File: src/rtl/exe_stage.sv
// Execute stage of the 8-bit RISC pipeline: operand forwarding, ALU, Z/N flags,
// branch resolution and the EXE/WB result register.
// Optional iterative multiplier (opcode F) is built when EXE_MUL_EN is defined;
// without it opcode F behaves as a NOP and busy is tied low.
module exe_stage #(
    parameter int unsigned DW      = 8,
    parameter int unsigned RW      = 2,
    parameter int unsigned MUL_CYC = 8
) (
    input  logic          clk,
    input  logic          rst,
    input  logic          in_valid,
    input  logic [3:0]    opcode,
    input  logic [RW-1:0] ra_addr,
    input  logic [RW-1:0] rb_addr,
    input  logic [DW-1:0] ra_data,
    input  logic [DW-1:0] rb_data,
    input  logic [DW-1:0] imm,
    input  logic          wb_we,
    input  logic [RW-1:0] wb_addr,
    input  logic [DW-1:0] wb_data,
    output logic          busy,
    output logic          ex_valid,
    output logic          ex_we,
    output logic [RW-1:0] ex_rd,
    output logic [DW-1:0] ex_result,
    output logic [1:0]    flags_zn,
    output logic          br_taken,
    output logic [DW-1:0] br_target
);

    localparam logic [3:0] OP_ADD = 4'h1;
    localparam logic [3:0] OP_SUB = 4'h2;
    localparam logic [3:0] OP_AND = 4'h3;
    localparam logic [3:0] OP_OR  = 4'h4;
    localparam logic [3:0] OP_XOR = 4'h5;
    localparam logic [3:0] OP_NOT = 4'h6;
    localparam logic [3:0] OP_SHL = 4'h7;
    localparam logic [3:0] OP_SHR = 4'h8;
    localparam logic [3:0] OP_LDI = 4'h9;
    localparam logic [3:0] OP_MOV = 4'hA;
    localparam logic [3:0] OP_CMP = 4'hB;
    localparam logic [3:0] OP_BRZ = 4'hC;
    localparam logic [3:0] OP_BRN = 4'hD;
    localparam logic [3:0] OP_JMP = 4'hE;
    localparam logic [3:0] OP_MUL = 4'hF;

    // The shift-add multiplier walks one bit of B per cycle.
    if (MUL_CYC != DW) begin : g_cfg_check
        $error("exe_stage: MUL_CYC must equal DW");
    end

    logic [DW-1:0] op_a_c;
    logic [DW-1:0] op_b_c;
    logic [DW-1:0] alu_res_c;
    logic          alu_we_c;
    logic          alu_flag_c;
    logic          alu_taken_c;

    // Operand forwarding: EXE/WB register first, then writeback port, then register file.
    always_comb begin
        op_a_c = ra_data;
        op_b_c = rb_data;
        if (ex_valid && ex_we && (ex_rd == ra_addr)) begin
            op_a_c = ex_result;
        end else if (wb_we && (wb_addr == ra_addr)) begin
            op_a_c = wb_data;
        end
        if (ex_valid && ex_we && (ex_rd == rb_addr)) begin
            op_b_c = ex_result;
        end else if (wb_we && (wb_addr == rb_addr)) begin
            op_b_c = wb_data;
        end
    end

    // Single-cycle ALU, write enable, flag update enable and branch decision.
    always_comb begin
        alu_res_c   = '0;
        alu_we_c    = 1'b0;
        alu_flag_c  = 1'b0;
        alu_taken_c = 1'b0;
        case (opcode)
            OP_ADD: begin alu_res_c = op_a_c + op_b_c;       alu_we_c = 1'b1; alu_flag_c = 1'b1; end
            OP_SUB: begin alu_res_c = op_a_c - op_b_c;       alu_we_c = 1'b1; alu_flag_c = 1'b1; end
            OP_AND: begin alu_res_c = op_a_c & op_b_c;       alu_we_c = 1'b1; alu_flag_c = 1'b1; end
            OP_OR:  begin alu_res_c = op_a_c | op_b_c;       alu_we_c = 1'b1; alu_flag_c = 1'b1; end
            OP_XOR: begin alu_res_c = op_a_c ^ op_b_c;       alu_we_c = 1'b1; alu_flag_c = 1'b1; end
            OP_NOT: begin alu_res_c = ~op_a_c;               alu_we_c = 1'b1; alu_flag_c = 1'b1; end
            OP_SHL: begin alu_res_c = op_a_c << imm[2:0];    alu_we_c = 1'b1; alu_flag_c = 1'b1; end
            OP_SHR: begin alu_res_c = op_a_c >> imm[2:0];    alu_we_c = 1'b1; alu_flag_c = 1'b1; end
            OP_LDI: begin alu_res_c = imm;                   alu_we_c = 1'b1; end
            OP_MOV: begin alu_res_c = op_a_c;                alu_we_c = 1'b1; end
            OP_CMP: begin alu_res_c = op_a_c - op_b_c;       alu_flag_c = 1'b1; end
            OP_BRZ: alu_taken_c = flags_zn[1];
            OP_BRN: alu_taken_c = flags_zn[0];
            OP_JMP: alu_taken_c = 1'b1;
            default: ;
        endcase
    end

`ifdef EXE_MUL_EN
    localparam int unsigned CW = (MUL_CYC > 1) ? $clog2(MUL_CYC) : 1;

    typedef enum logic {S_IDLE, S_MUL} state_t;

    state_t        state;
    state_t        state_d;
    logic [DW-1:0] mul_a;
    logic [DW-1:0] mul_b;
    logic [DW-1:0] acc;
    logic [CW-1:0] cnt;
    logic [DW-1:0] acc_nxt_c;
    logic          mul_last_c;

    // Multiplier FSM state register.
    always_ff @(posedge clk or posedge rst) begin
        if (rst) begin
            state <= S_IDLE;
        end else begin
            state <= state_d;
        end
    end

    // Next state, busy and the shift-add step.
    always_comb begin
        state_d    = state;
        busy       = 1'b0;
        mul_last_c = (cnt == CW'(MUL_CYC - 1));
        acc_nxt_c  = acc + (mul_b[cnt] ? (mul_a << cnt) : '0);
        case (state)
            S_IDLE: begin
                if (in_valid && (opcode == OP_MUL) && !rst) begin
                    busy    = 1'b1;
                    state_d = S_MUL;
                end
            end
            S_MUL: begin
                busy = 1'b1;
                if (mul_last_c) begin
                    state_d = S_IDLE;
                end
            end
            default: state_d = S_IDLE;
        endcase
    end
`else
    assign busy = 1'b0;
`endif

    // EXE/WB register, flags and branch redirect.
    always_ff @(posedge clk or posedge rst) begin
        if (rst) begin
            ex_valid  <= 1'b0;
            ex_we     <= 1'b0;
            ex_rd     <= '0;
            ex_result <= '0;
            flags_zn  <= 2'b00;
            br_taken  <= 1'b0;
            br_target <= '0;
`ifdef EXE_MUL_EN
            mul_a     <= '0;
            mul_b     <= '0;
            acc       <= '0;
            cnt       <= '0;
`endif
        end else begin
            br_taken <= 1'b0;
`ifdef EXE_MUL_EN
            if (state == S_MUL) begin
                if (mul_last_c) begin
                    ex_valid  <= 1'b1;
                    ex_we     <= 1'b1;
                    ex_result <= acc_nxt_c;
                    flags_zn  <= {acc_nxt_c == '0, acc_nxt_c[DW-1]};
                end else begin
                    ex_valid  <= 1'b0;
                    ex_we     <= 1'b0;
                end
                acc <= acc_nxt_c;
                cnt <= cnt + CW'(1);
            end else if (in_valid && (opcode == OP_MUL)) begin
                mul_a    <= op_a_c;
                mul_b    <= op_b_c;
                acc      <= '0;
                cnt      <= '0;
                ex_valid <= 1'b0;
                ex_we    <= 1'b0;
                ex_rd    <= rb_addr;
            end else
`endif
            if (in_valid) begin
                ex_valid  <= 1'b1;
                ex_we     <= alu_we_c;
                ex_rd     <= rb_addr;
                ex_result <= alu_res_c;
                if (alu_flag_c) begin
                    flags_zn <= {alu_res_c == '0, alu_res_c[DW-1]};
                end
                if (alu_taken_c) begin
                    br_taken  <= 1'b1;
                    br_target <= imm;
                end
            end else begin
                ex_valid <= 1'b0;
                ex_we    <= 1'b0;
            end
        end
    end

endmodule

File: config.mk
export PLATFORM = asap7
export DESIGN_NAME = exe_stage
export DESIGN_NICKNAME = d
export VERILOG_FILES = /design/src/rtl/exe_stage.sv
export SDC_FILE = /design/constraint.sdc
export NUM_CORES = 1
export LEC_CHECK = 0
export BUFFER_PORTS_ARGS = -buffer_cell BUFx2_ASAP7_75t_R
export CAP_MARGIN = 20
export CORE_MARGIN = 0.5
export CORE_UTILIZATION = 40
export CORNER = WC
export CTS_CLUSTER_SIZE = 12
export DETAILED_ROUTE_END_ITERATION = 8
export GPL_TIMING_DRIVEN = 1
export HOLD_SLACK_MARGIN = 15.0
export PLACE_DENSITY = 0.58
export SLEW_MARGIN = 10
export SYNTH_ARGS = -nofsm -noshare
export SYNTH_HDL_FRONTEND = slang
export SYNTH_SLANG_ARGS = --single-unit
File: constraint.sdc
# times in ps, capacitances in fF
create_clock -name clk -period 1097 [get_ports clk]
set_clock_uncertainty 10 [all_clocks]
set_input_delay 219.4 -clock clk [delete_from_list [all_inputs] [get_ports clk]]
set_output_delay 219.4 -clock clk [all_outputs]
set_load 1 [all_outputs]
# Word-level counts from Yosys, hierarchy flattened
# Index checks and enable logic that the tools add are counted.
[word_totals]
inputBits = 46
register_bits = 23
[classes]
muxes = 12
n_eq_ne = 18
n_shift = 2
n_reduce_logical = 11
addsub = 2
bitwise = 4
[ops]
columns = ["cell", "count"]
rows = [
  ["one-hot mux 8 bit (10 select lines)", 1],
  ["two-way mux 8 bit", 4],
  ["equality test 4 bit (second input constant)", 7],
  ["equality test 4 x 3 -> 1 bit (second input constant)", 4],
  ["OR reduction 10 bit", 1],
  ["OR reduction 9 bit", 1],
  ["adder 8 bit", 1],
  ["AND 8 bit", 1],
  ["equality test 2 bit", 4],
  ["equality test 4 x 2 -> 1 bit (second input constant)", 2],
  ["zero test 8 bit", 1],
  ["inverter 8 bit", 1],
  ["OR 8 bit", 1],
  ["left shift 8 x 3 -> 8 bit", 1],
  ["right shift 8 x 3 -> 8 bit", 1],
  ["subtractor 8 bit", 1],
  ["bitwise XOR 8 bit", 1],
  ["two-way mux 1 bit", 6],
  ["logical AND 1 bit", 5],
  ["equality test 4 x 1 -> 1 bit (second input constant)", 1],
  ["AND reduction 2 bit", 2],
  ["one-hot mux 1 bit (3 select lines)", 1],
  ["OR reduction 2 bit", 1],
]

# Logic depth before layout (Yosys ltp)
# Gate-level depths: netlist (run 1).
[logic_depth]
depth_word = 7
mapped_depth = 19
mapped_depth_nobuf = 15

# Least setup slack after synthesis (run 1)
# Ideal clock, no wire load.
[synth_path]
path_type = "input to register"
startpoint = "in wb_addr[1]"
endpoint = "reg flags_zn[1]"
t_arrival_ps = 1012.8
slack_ps = 41.2
cell_stages = 16
setup_ps = 33.0
required_time_ps = 1054.0
path_cell_list = "XOR2x2 > OA31x2 > OA31x2 > AND2x2 > XNOR2x2 > FAx1 > FAx1 > FAx1 > AO221x1 > AOI21x1 > AND5x1 > AND5x1 > AND5x1 > AND3x1 > AO32x1 > BUFx3"
[synth_between]
elab_chain_cells = 7
word_cells_on_any_way = 18
classes_between = "2 x add/sub; 2 x eq/ne; 2 x shift; 5 x mux; 4 x bitwise; 3 x reduce/logical"
[synth_lines]
columns = ["item", "line", "source"]
rows = [
  ["start: declaration", "20", "input logic [RW-1:0] wb_addr,"],
  ["equality test 2 bit, on equally long branches", "66, 71", ""],
  ["logical AND 1 bit, on equally long branches", "66, 71", ""],
  ["two-way mux 8 bit, on equally long branches", "66, 71", ""],
  ["two-way mux 8 bit, on equally long branches", "64, 69", ""],
  ["adder 8 bit (tied with other cells)", "83", "OP_ADD: begin alu_res_c = op_a_c + op_b_c; alu_we_c = 1'b1; alu_flag_c = 1'b1; end"],
  ["one-hot mux 8 bit (10 select lines) (*)", "82", "case (opcode)"],
  ["zero test 8 bit (*)", "197", "flags_zn <= {alu_res_c == '0, alu_res_c[DW-1]};"],
  ["end signal: assignment", "197", ""],
  ["end: declaration", "27", "output logic [1:0] flags_zn,"],
]
# Every way passes the cells marked *; elsewhere a longest branch is shown, timed or not.
# A chain may end at the register's enable or synchronous reset.

# Worst setup path after layout (run 1)
[layout_path]
startpoint = "in rb_addr[1]"
endpoint = "reg flags_zn[1]"
[layout_between]
elab_chain_cells = 7
word_cells_on_any_way = 13
classes_between = "2 x add/sub; 2 x eq/ne; 3 x mux; 3 x bitwise; 3 x reduce/logical"
[layout_lines]
columns = ["item", "line", "source"]
rows = [
  ["start: declaration", "15", "input logic [RW-1:0] rb_addr,"],
  ["equality test 2 bit", "71", "end else if (wb_we && (wb_addr == rb_addr)) begin"],
  ["logical AND 1 bit", "71", ""],
  ["two-way mux 8 bit", "71", ""],
  ["two-way mux 8 bit (*)", "69", "if (ex_valid && ex_we && (ex_rd == rb_addr)) begin"],
  ["adder 8 bit (tied with other cells)", "83", ""],
  ["one-hot mux 8 bit (10 select lines) (*)", "82", ""],
  ["zero test 8 bit (*)", "197", ""],
]
# Marked as above.

==> results.toml, run 1 <==
[route]
vias_per_cell = 7.56
ant_nets = 0
route.m4.wl_um = 141
wl_m3_um = 737
initialDrtViolationCount = 111
remaining_drc_errors = 0
vias = 4831
wirelength_um = 1490
routedLengthm2_um = 588
firstDrtPassIters = 3
wl_per_cell_um = 2.34

[clock_network]
postCtsSetupBuffers = 0
cts_resized = 0
clock_path_buffers = 2
cts_root_buf = "BUFx4"
path_clk_slew_ps = 39
cts_sinks = 23
cts_tree = "built"
h-tree-depth = 1
clk_latency_ps = 77
cts_made_buffers = 3
ctsHoldBuffers = 0

[floorplanning]
placementRows = 43
fp.dieW_um = 12.7
die_area_um2 = 162
io_pins = 70
die_h_um = 12.7
coreArea_um2 = 135
initial_core_util_pct = 40.6

[finish]
regArea_um2 = 8.72
final_nets = 603
multi_input_area_um2 = 41.2
layout_common_cells = "BUFx2 (84), INVx1 (50), NAND2x1 (39)"
final_common_cell = "BUFx2"
diodes = 0
area_growth_pct = 13.7
fin_util_pct = 46.1
fin_cells = 639
fill_cells = 755
drive_gt1_share_pct = 40.9
fin_area_um2 = 62.4

[global_route]
grt_start_max_net_pins = 30
gr-total-overflow = 0
use_m4_pct = 1.57
grt_pass1_vias = 4278
grtUsageTotal_pct = 11.1
grt_use_m3_pct = 22.7
grtUsagem2_pct = 27.6
grt_first_pass_wirelength_um = 2260
top_usage_layer = "M2"

[sta]
setup_ws_ps = 107
tightest_slew_ps = 170
maxSlewHeadroom_pct = 46.9
finalHoldViolations = 0
setup_tns_ps = 0
final_max_slew_viol_count = 0
fmax_mhz = 1010
setup_violations = 0
post-route-min-period_ps = 990
finalCritPeriodShare_pct = 90.2
whs_ps = 96.4
rsz0062_at_grt = "false"

[outcome]
status = "finished clean"

[worst_setup_path]
critical_path_class = "in -> reg"
path_max_fanout = 5
critical_path.endpoint = "flags_zn[1]$_DFFE_PP0P_"
startpoint = "rb_addr[1]"
path_cells = "BUFx2 -> XOR2x2 -> OA31x2 -> OA31x2 -> AND2x2 -> XNOR2x2 -> FAx1 -> FAx1 -> FAx1 -> AO221x1 -> AOI21x1 -> AND5x1 -> AND5x1 -> AND5x1 -> AND3x1 -> AO32x1"
slowest_delay_ps = 90
cp_slowest_cell = "FAx1"
crit_path_end_kind = "flop"
reg2reg_to = "flags_zn[1]$_DFFE_PP0P_"
start_kind = "primary input"
worstReg2RegStart = "ex_rd[0]$_DFFE_PP0P_"
required_ps = 1138
rrSetupSlack_ps = 136
critical_path_arrival_ps = 1031
reg2reg_depth = 15

[run]
maxCapViolCount = 0

[pwr]
peakVddDrop_uv = 510
power_mw = 0.103
leakage_nw = 605
power.density_nw_per_um2 = 1650

[place]
globalplace.congestion = 0.609
post-place-ws_ps = 23.6
dpl.hpwl_um = 1240
placed_cells = 635
portBuffers = 68
place_area_um2 = 62.1

[synthesis]
syn_area_per_cell_um2 = 0.116
ys_seq_area_share_pct = 15.9
netlist-cell-type-count = 47
synth_area_um2 = 54.9
synth-main-ff-cell = "DFFASRHQNx1"
syn_inst = 472
yosys_warnings = 1
async_reset_ff_share_pct = 100
ys_seq_elements = 23

[worst_hold_path]
hold_start = "ex_result[3]$_DFFE_PP0P_"
hp-class = "reg -> reg"
-- logic make-up after synthesis --
kind of cell | Yosys count | synth area share (%)
flip-flops | 23 | 15.9
AO/OA/AOI/OAI | 137 | 32.0
XOR/XNOR | 30 | 8.94
AND/OR/NAND/NOR | 189 | 31.8
adder cells (fa/ha/maj) | 8 | 2.31
buffers and inverters | 83 | 8.97
other | 2 | 0.159
-- layout make-up --
cell class	instances	share of cell area, %
clock buffers	3	0.490
well taps	86	4.02
clock inverters	1	0.140
repair buffers	84	9.81
tie cells	24	1.68
flip-flops and latches	23	14.0
inverters	54	3.92
multi-input cells	364	66.0
-- where the power goes --
group	total [mW]	internal [mW]	switching, mW	leakage (nW)
Sequential	0.0253	0.0226	0.00260	56.9
Clock	0.0106	0.00425	0.00629	6.36
Combinational	0.0675	0.0330	0.0339	542
-- state kept, by name, indices dropped and copies added (netlist names) --
signal	flops
br_target	8
br_taken	1
ex_we	1
ex_result	8
flags_zn	2
ex_rd	2
ex_valid	1
-- per-layer routing --
metal  up-vias  part of all wire, %
M7           -                    0
M6           0                    0
M5           0                  1.7
M4          46                  9.4
M3         330                   49
M2        2646                   39
M1        1809                    -
-- worst min path at each step --
stage,to,cells after the start
floorplan,ex_result[3]$_DFFE_PP0P_,1
global placement,flags_zn[1]$_DFFE_PP0P_,2
detailed placement,ex_result[3]$_DFFE_PP0P_,1
CTS,ex_result[3]$_DFFE_PP0P_,1
global route,ex_result[3]$_DFFE_PP0P_,1
finish,ex_result[3]$_DFFE_PP0P_,1
-- cells in the mapped netlist, types with 17 or more instances --
cell type,n,area (um^2)
OA21x2,30,3.06
INVx1,50,2.19
BUFx2,20,1.46
NAND2x1,39,3.41
AND2x2,25,2.19
AND3x1,22,1.92
AND4x1,22,2.25
NOR2x1,20,1.75
OR4x1,18,1.84
DFFASRHQNx1,23,8.72
AO21x1,35,3.06
OA31x2,17,3.72
OR3x1,25,2.19
-- worst max-delay path, delay by kind of cell --
family | cells | cell delay, ps
AOI/OAI and AO/OA | 5 | 197
and+or+nand+nor | 5 | 252
xor gates and xnor gates | 2 | 128
buffers and inverters | 1 | 39
adders and majority gates | 3 | 193
Note: power is estimated with default switching activity, not from simulation.
==> run 2, diff against run 1 <==
==> constraint.sdc (replaced) <==
# times in ps, capacitances in fF
create_clock -name clk -period 1097 [get_ports clk]
set_clock_uncertainty 10 [all_clocks]
set_input_delay 54.85 -clock clk [delete_from_list [all_inputs] [get_ports clk]]
set_output_delay 54.85 -clock clk [all_outputs]
set_load 1 [all_outputs]
==> results.toml, run 2 (synthesized netlist as in run 1, its figures left out) <==
[route]
vias = 4840
remaining_drc_errors = 0
vias_per_cell = 7.63
wl_per_cell_um = 2.31
firstDrtPassIters = 4
wirelength_um = 1470
initialDrtViolationCount = 114
ant_nets = 0

[global_route]
gr-total-overflow = 0
grt_first_pass_wirelength_um = 2250
grt_pass1_vias = 4214
grt_start_max_net_pins = 30
grtUsageTotal_pct = 11.0

[sta]
finalCritPeriodShare_pct = 92.1
whs_ps = 18.9
setup_violations = 0
final_max_slew_viol_count = 0
fmax_mhz = 990
finalHoldViolations = 0
tightest_slew_ps = 170
maxSlewHeadroom_pct = 46.8
setup_tns_ps = 0
post-route-min-period_ps = 1010
rsz0062_at_grt = "false"

[clock_network]
ctsHoldBuffers = 9
postCtsSetupBuffers = 0
clk_latency_ps = 78
h-tree-depth = 1
cts_resized = 0
cts_tree = "built"
cts_sinks = 23
clock_path_buffers = 2
path_clk_slew_ps = 39
cts_made_buffers = 3
cts_root_buf = "BUFx4"

[floorplanning]
initial_core_util_pct = 40.6
coreArea_um2 = 135
io_pins = 70
placementRows = 43
die_h_um = 12.7
fp.dieW_um = 12.7
die_area_um2 = 162

[place]
portBuffers = 68
globalplace.congestion = 0.636
dpl.hpwl_um = 1190

[run]
maxCapViolCount = 0

[pwr]
leakage_nw = 598
power.density_nw_per_um2 = 1650
peakVddDrop_uv = 527

[worst_setup_path]
critical_path_arrival_ps = 1051
start_kind = "flop"
reg2reg_to = "flags_zn[1]$_DFFE_PP0P_"
startpoint = "ex_rd[0]$_DFFE_PP0P_"
worstReg2RegStart = "ex_rd[0]$_DFFE_PP0P_"
rrSetupSlack_ps = 87
reg2reg_depth = 15
critical_path_class = "reg -> reg"
critical_path.endpoint = "flags_zn[1]$_DFFE_PP0P_"
crit_path_end_kind = "flop"
path_max_fanout = 11
required_ps = 1139

[outcome]
status = "finished clean"

[worst_hold_path]
hp-class = "in -> async"

[finish]
top_regs = "br_target: 8 flops, ex_result: 8 flops"
final_common_cell = "BUFx2"
final_nets = 598
layout_common_cells = "BUFx2 (79), INVx1 (50), NAND2x1 (39)"
fill_cells = 763
area_growth_pct = 13.0
drive_gt1_share_pct = 40.3
diodes = 0
fin_util_pct = 45.8
==> run 2: changes by cell type in the layout (fill, tap and decap cells not counted) <==
| cell | delta |
|---|---|
| BUFx2 | -5 |
==> run 2: cell type report <==
type,instances,area (um^2),share of cell area [%]
multi-input combinational,364,41.2,66.4
sequential,23,8.72,14.0
timing repair buffer,79,5.76,9.28
tap,86,2.51,4.04
inverter,54,2.45,3.95
tie,24,1.05,1.69
clock buffer,3,0.306,0.493
clock inverter,1,0.0875,0.141
==> run 2: how the worst min path moves through the flow <==
stage / startpoint / endpoint / cells past startpoint / slack [ps]
finish: rst / ex_valid$_DFF_PP0_ / 3 / 19
global placement: in_valid / ex_valid$_DFF_PP0_ / 1 / 86
detailed placement: in_valid / ex_valid$_DFF_PP0_ / 1 / 87
CTS: in_valid / ex_valid$_DFF_PP0_ / 2 / 21
global route: in_valid / ex_valid$_DFF_PP0_ / 2 / 22
floorplan: in_valid / ex_valid$_DFF_PP0_ / 0 / 26
==> run 2: layer usage <==
metal / GRT usage, % / vias up / wire length [um]
M1: - / 1799 / -
M2: 27.9 / 2655 / 584
M3: 21.5 / 335 / 702
M4: 1.92 / 51 / 147
M5: 2.21 / 0 / 33
M6: 0 / 0 / 0
M7: 0 / - / 0
==> run 2: worst max-delay path: stages, from the launching register on <==
cell         delay, ps
DFFASRHQNx1        138
XOR2x1              53
AND3x2              78
OA31x2              81
AND2x2              41
XNOR2x2             57
FAx1                46
FAx1                56
FAx1                89
AO221x1             55
AOI21x1             19
AND5x1              59
AND5x1              64
AND5x1              61
AND3x1              37
AO32x1              35
==> run 2: stage by stage <==
step / setup WS, ps / instance area (um^2) / total power [mW] / cells
global placement: 105 / 61.0 / 0.0916 / 621
detailed placement: 95.7 / 61.0 / 0.0918 / 621
finish: 87.1 / 62.1 / 0.103 / 634
floorplan: 152 / 55.9 / 0.0794 / 494
global route: 59.6 / 62.1 / 0.107 / 634
CTS: 91.3 / 62.1 / 0.103 / 634
==> run 2: report_power, final <==
part | switching [mW] | internal, mW
registers | 0.00254 | 0.0226
clock network | 0.00625 | 0.00425
logic | 0.0339 | 0.0325
total | 0.0427 | 0.0594
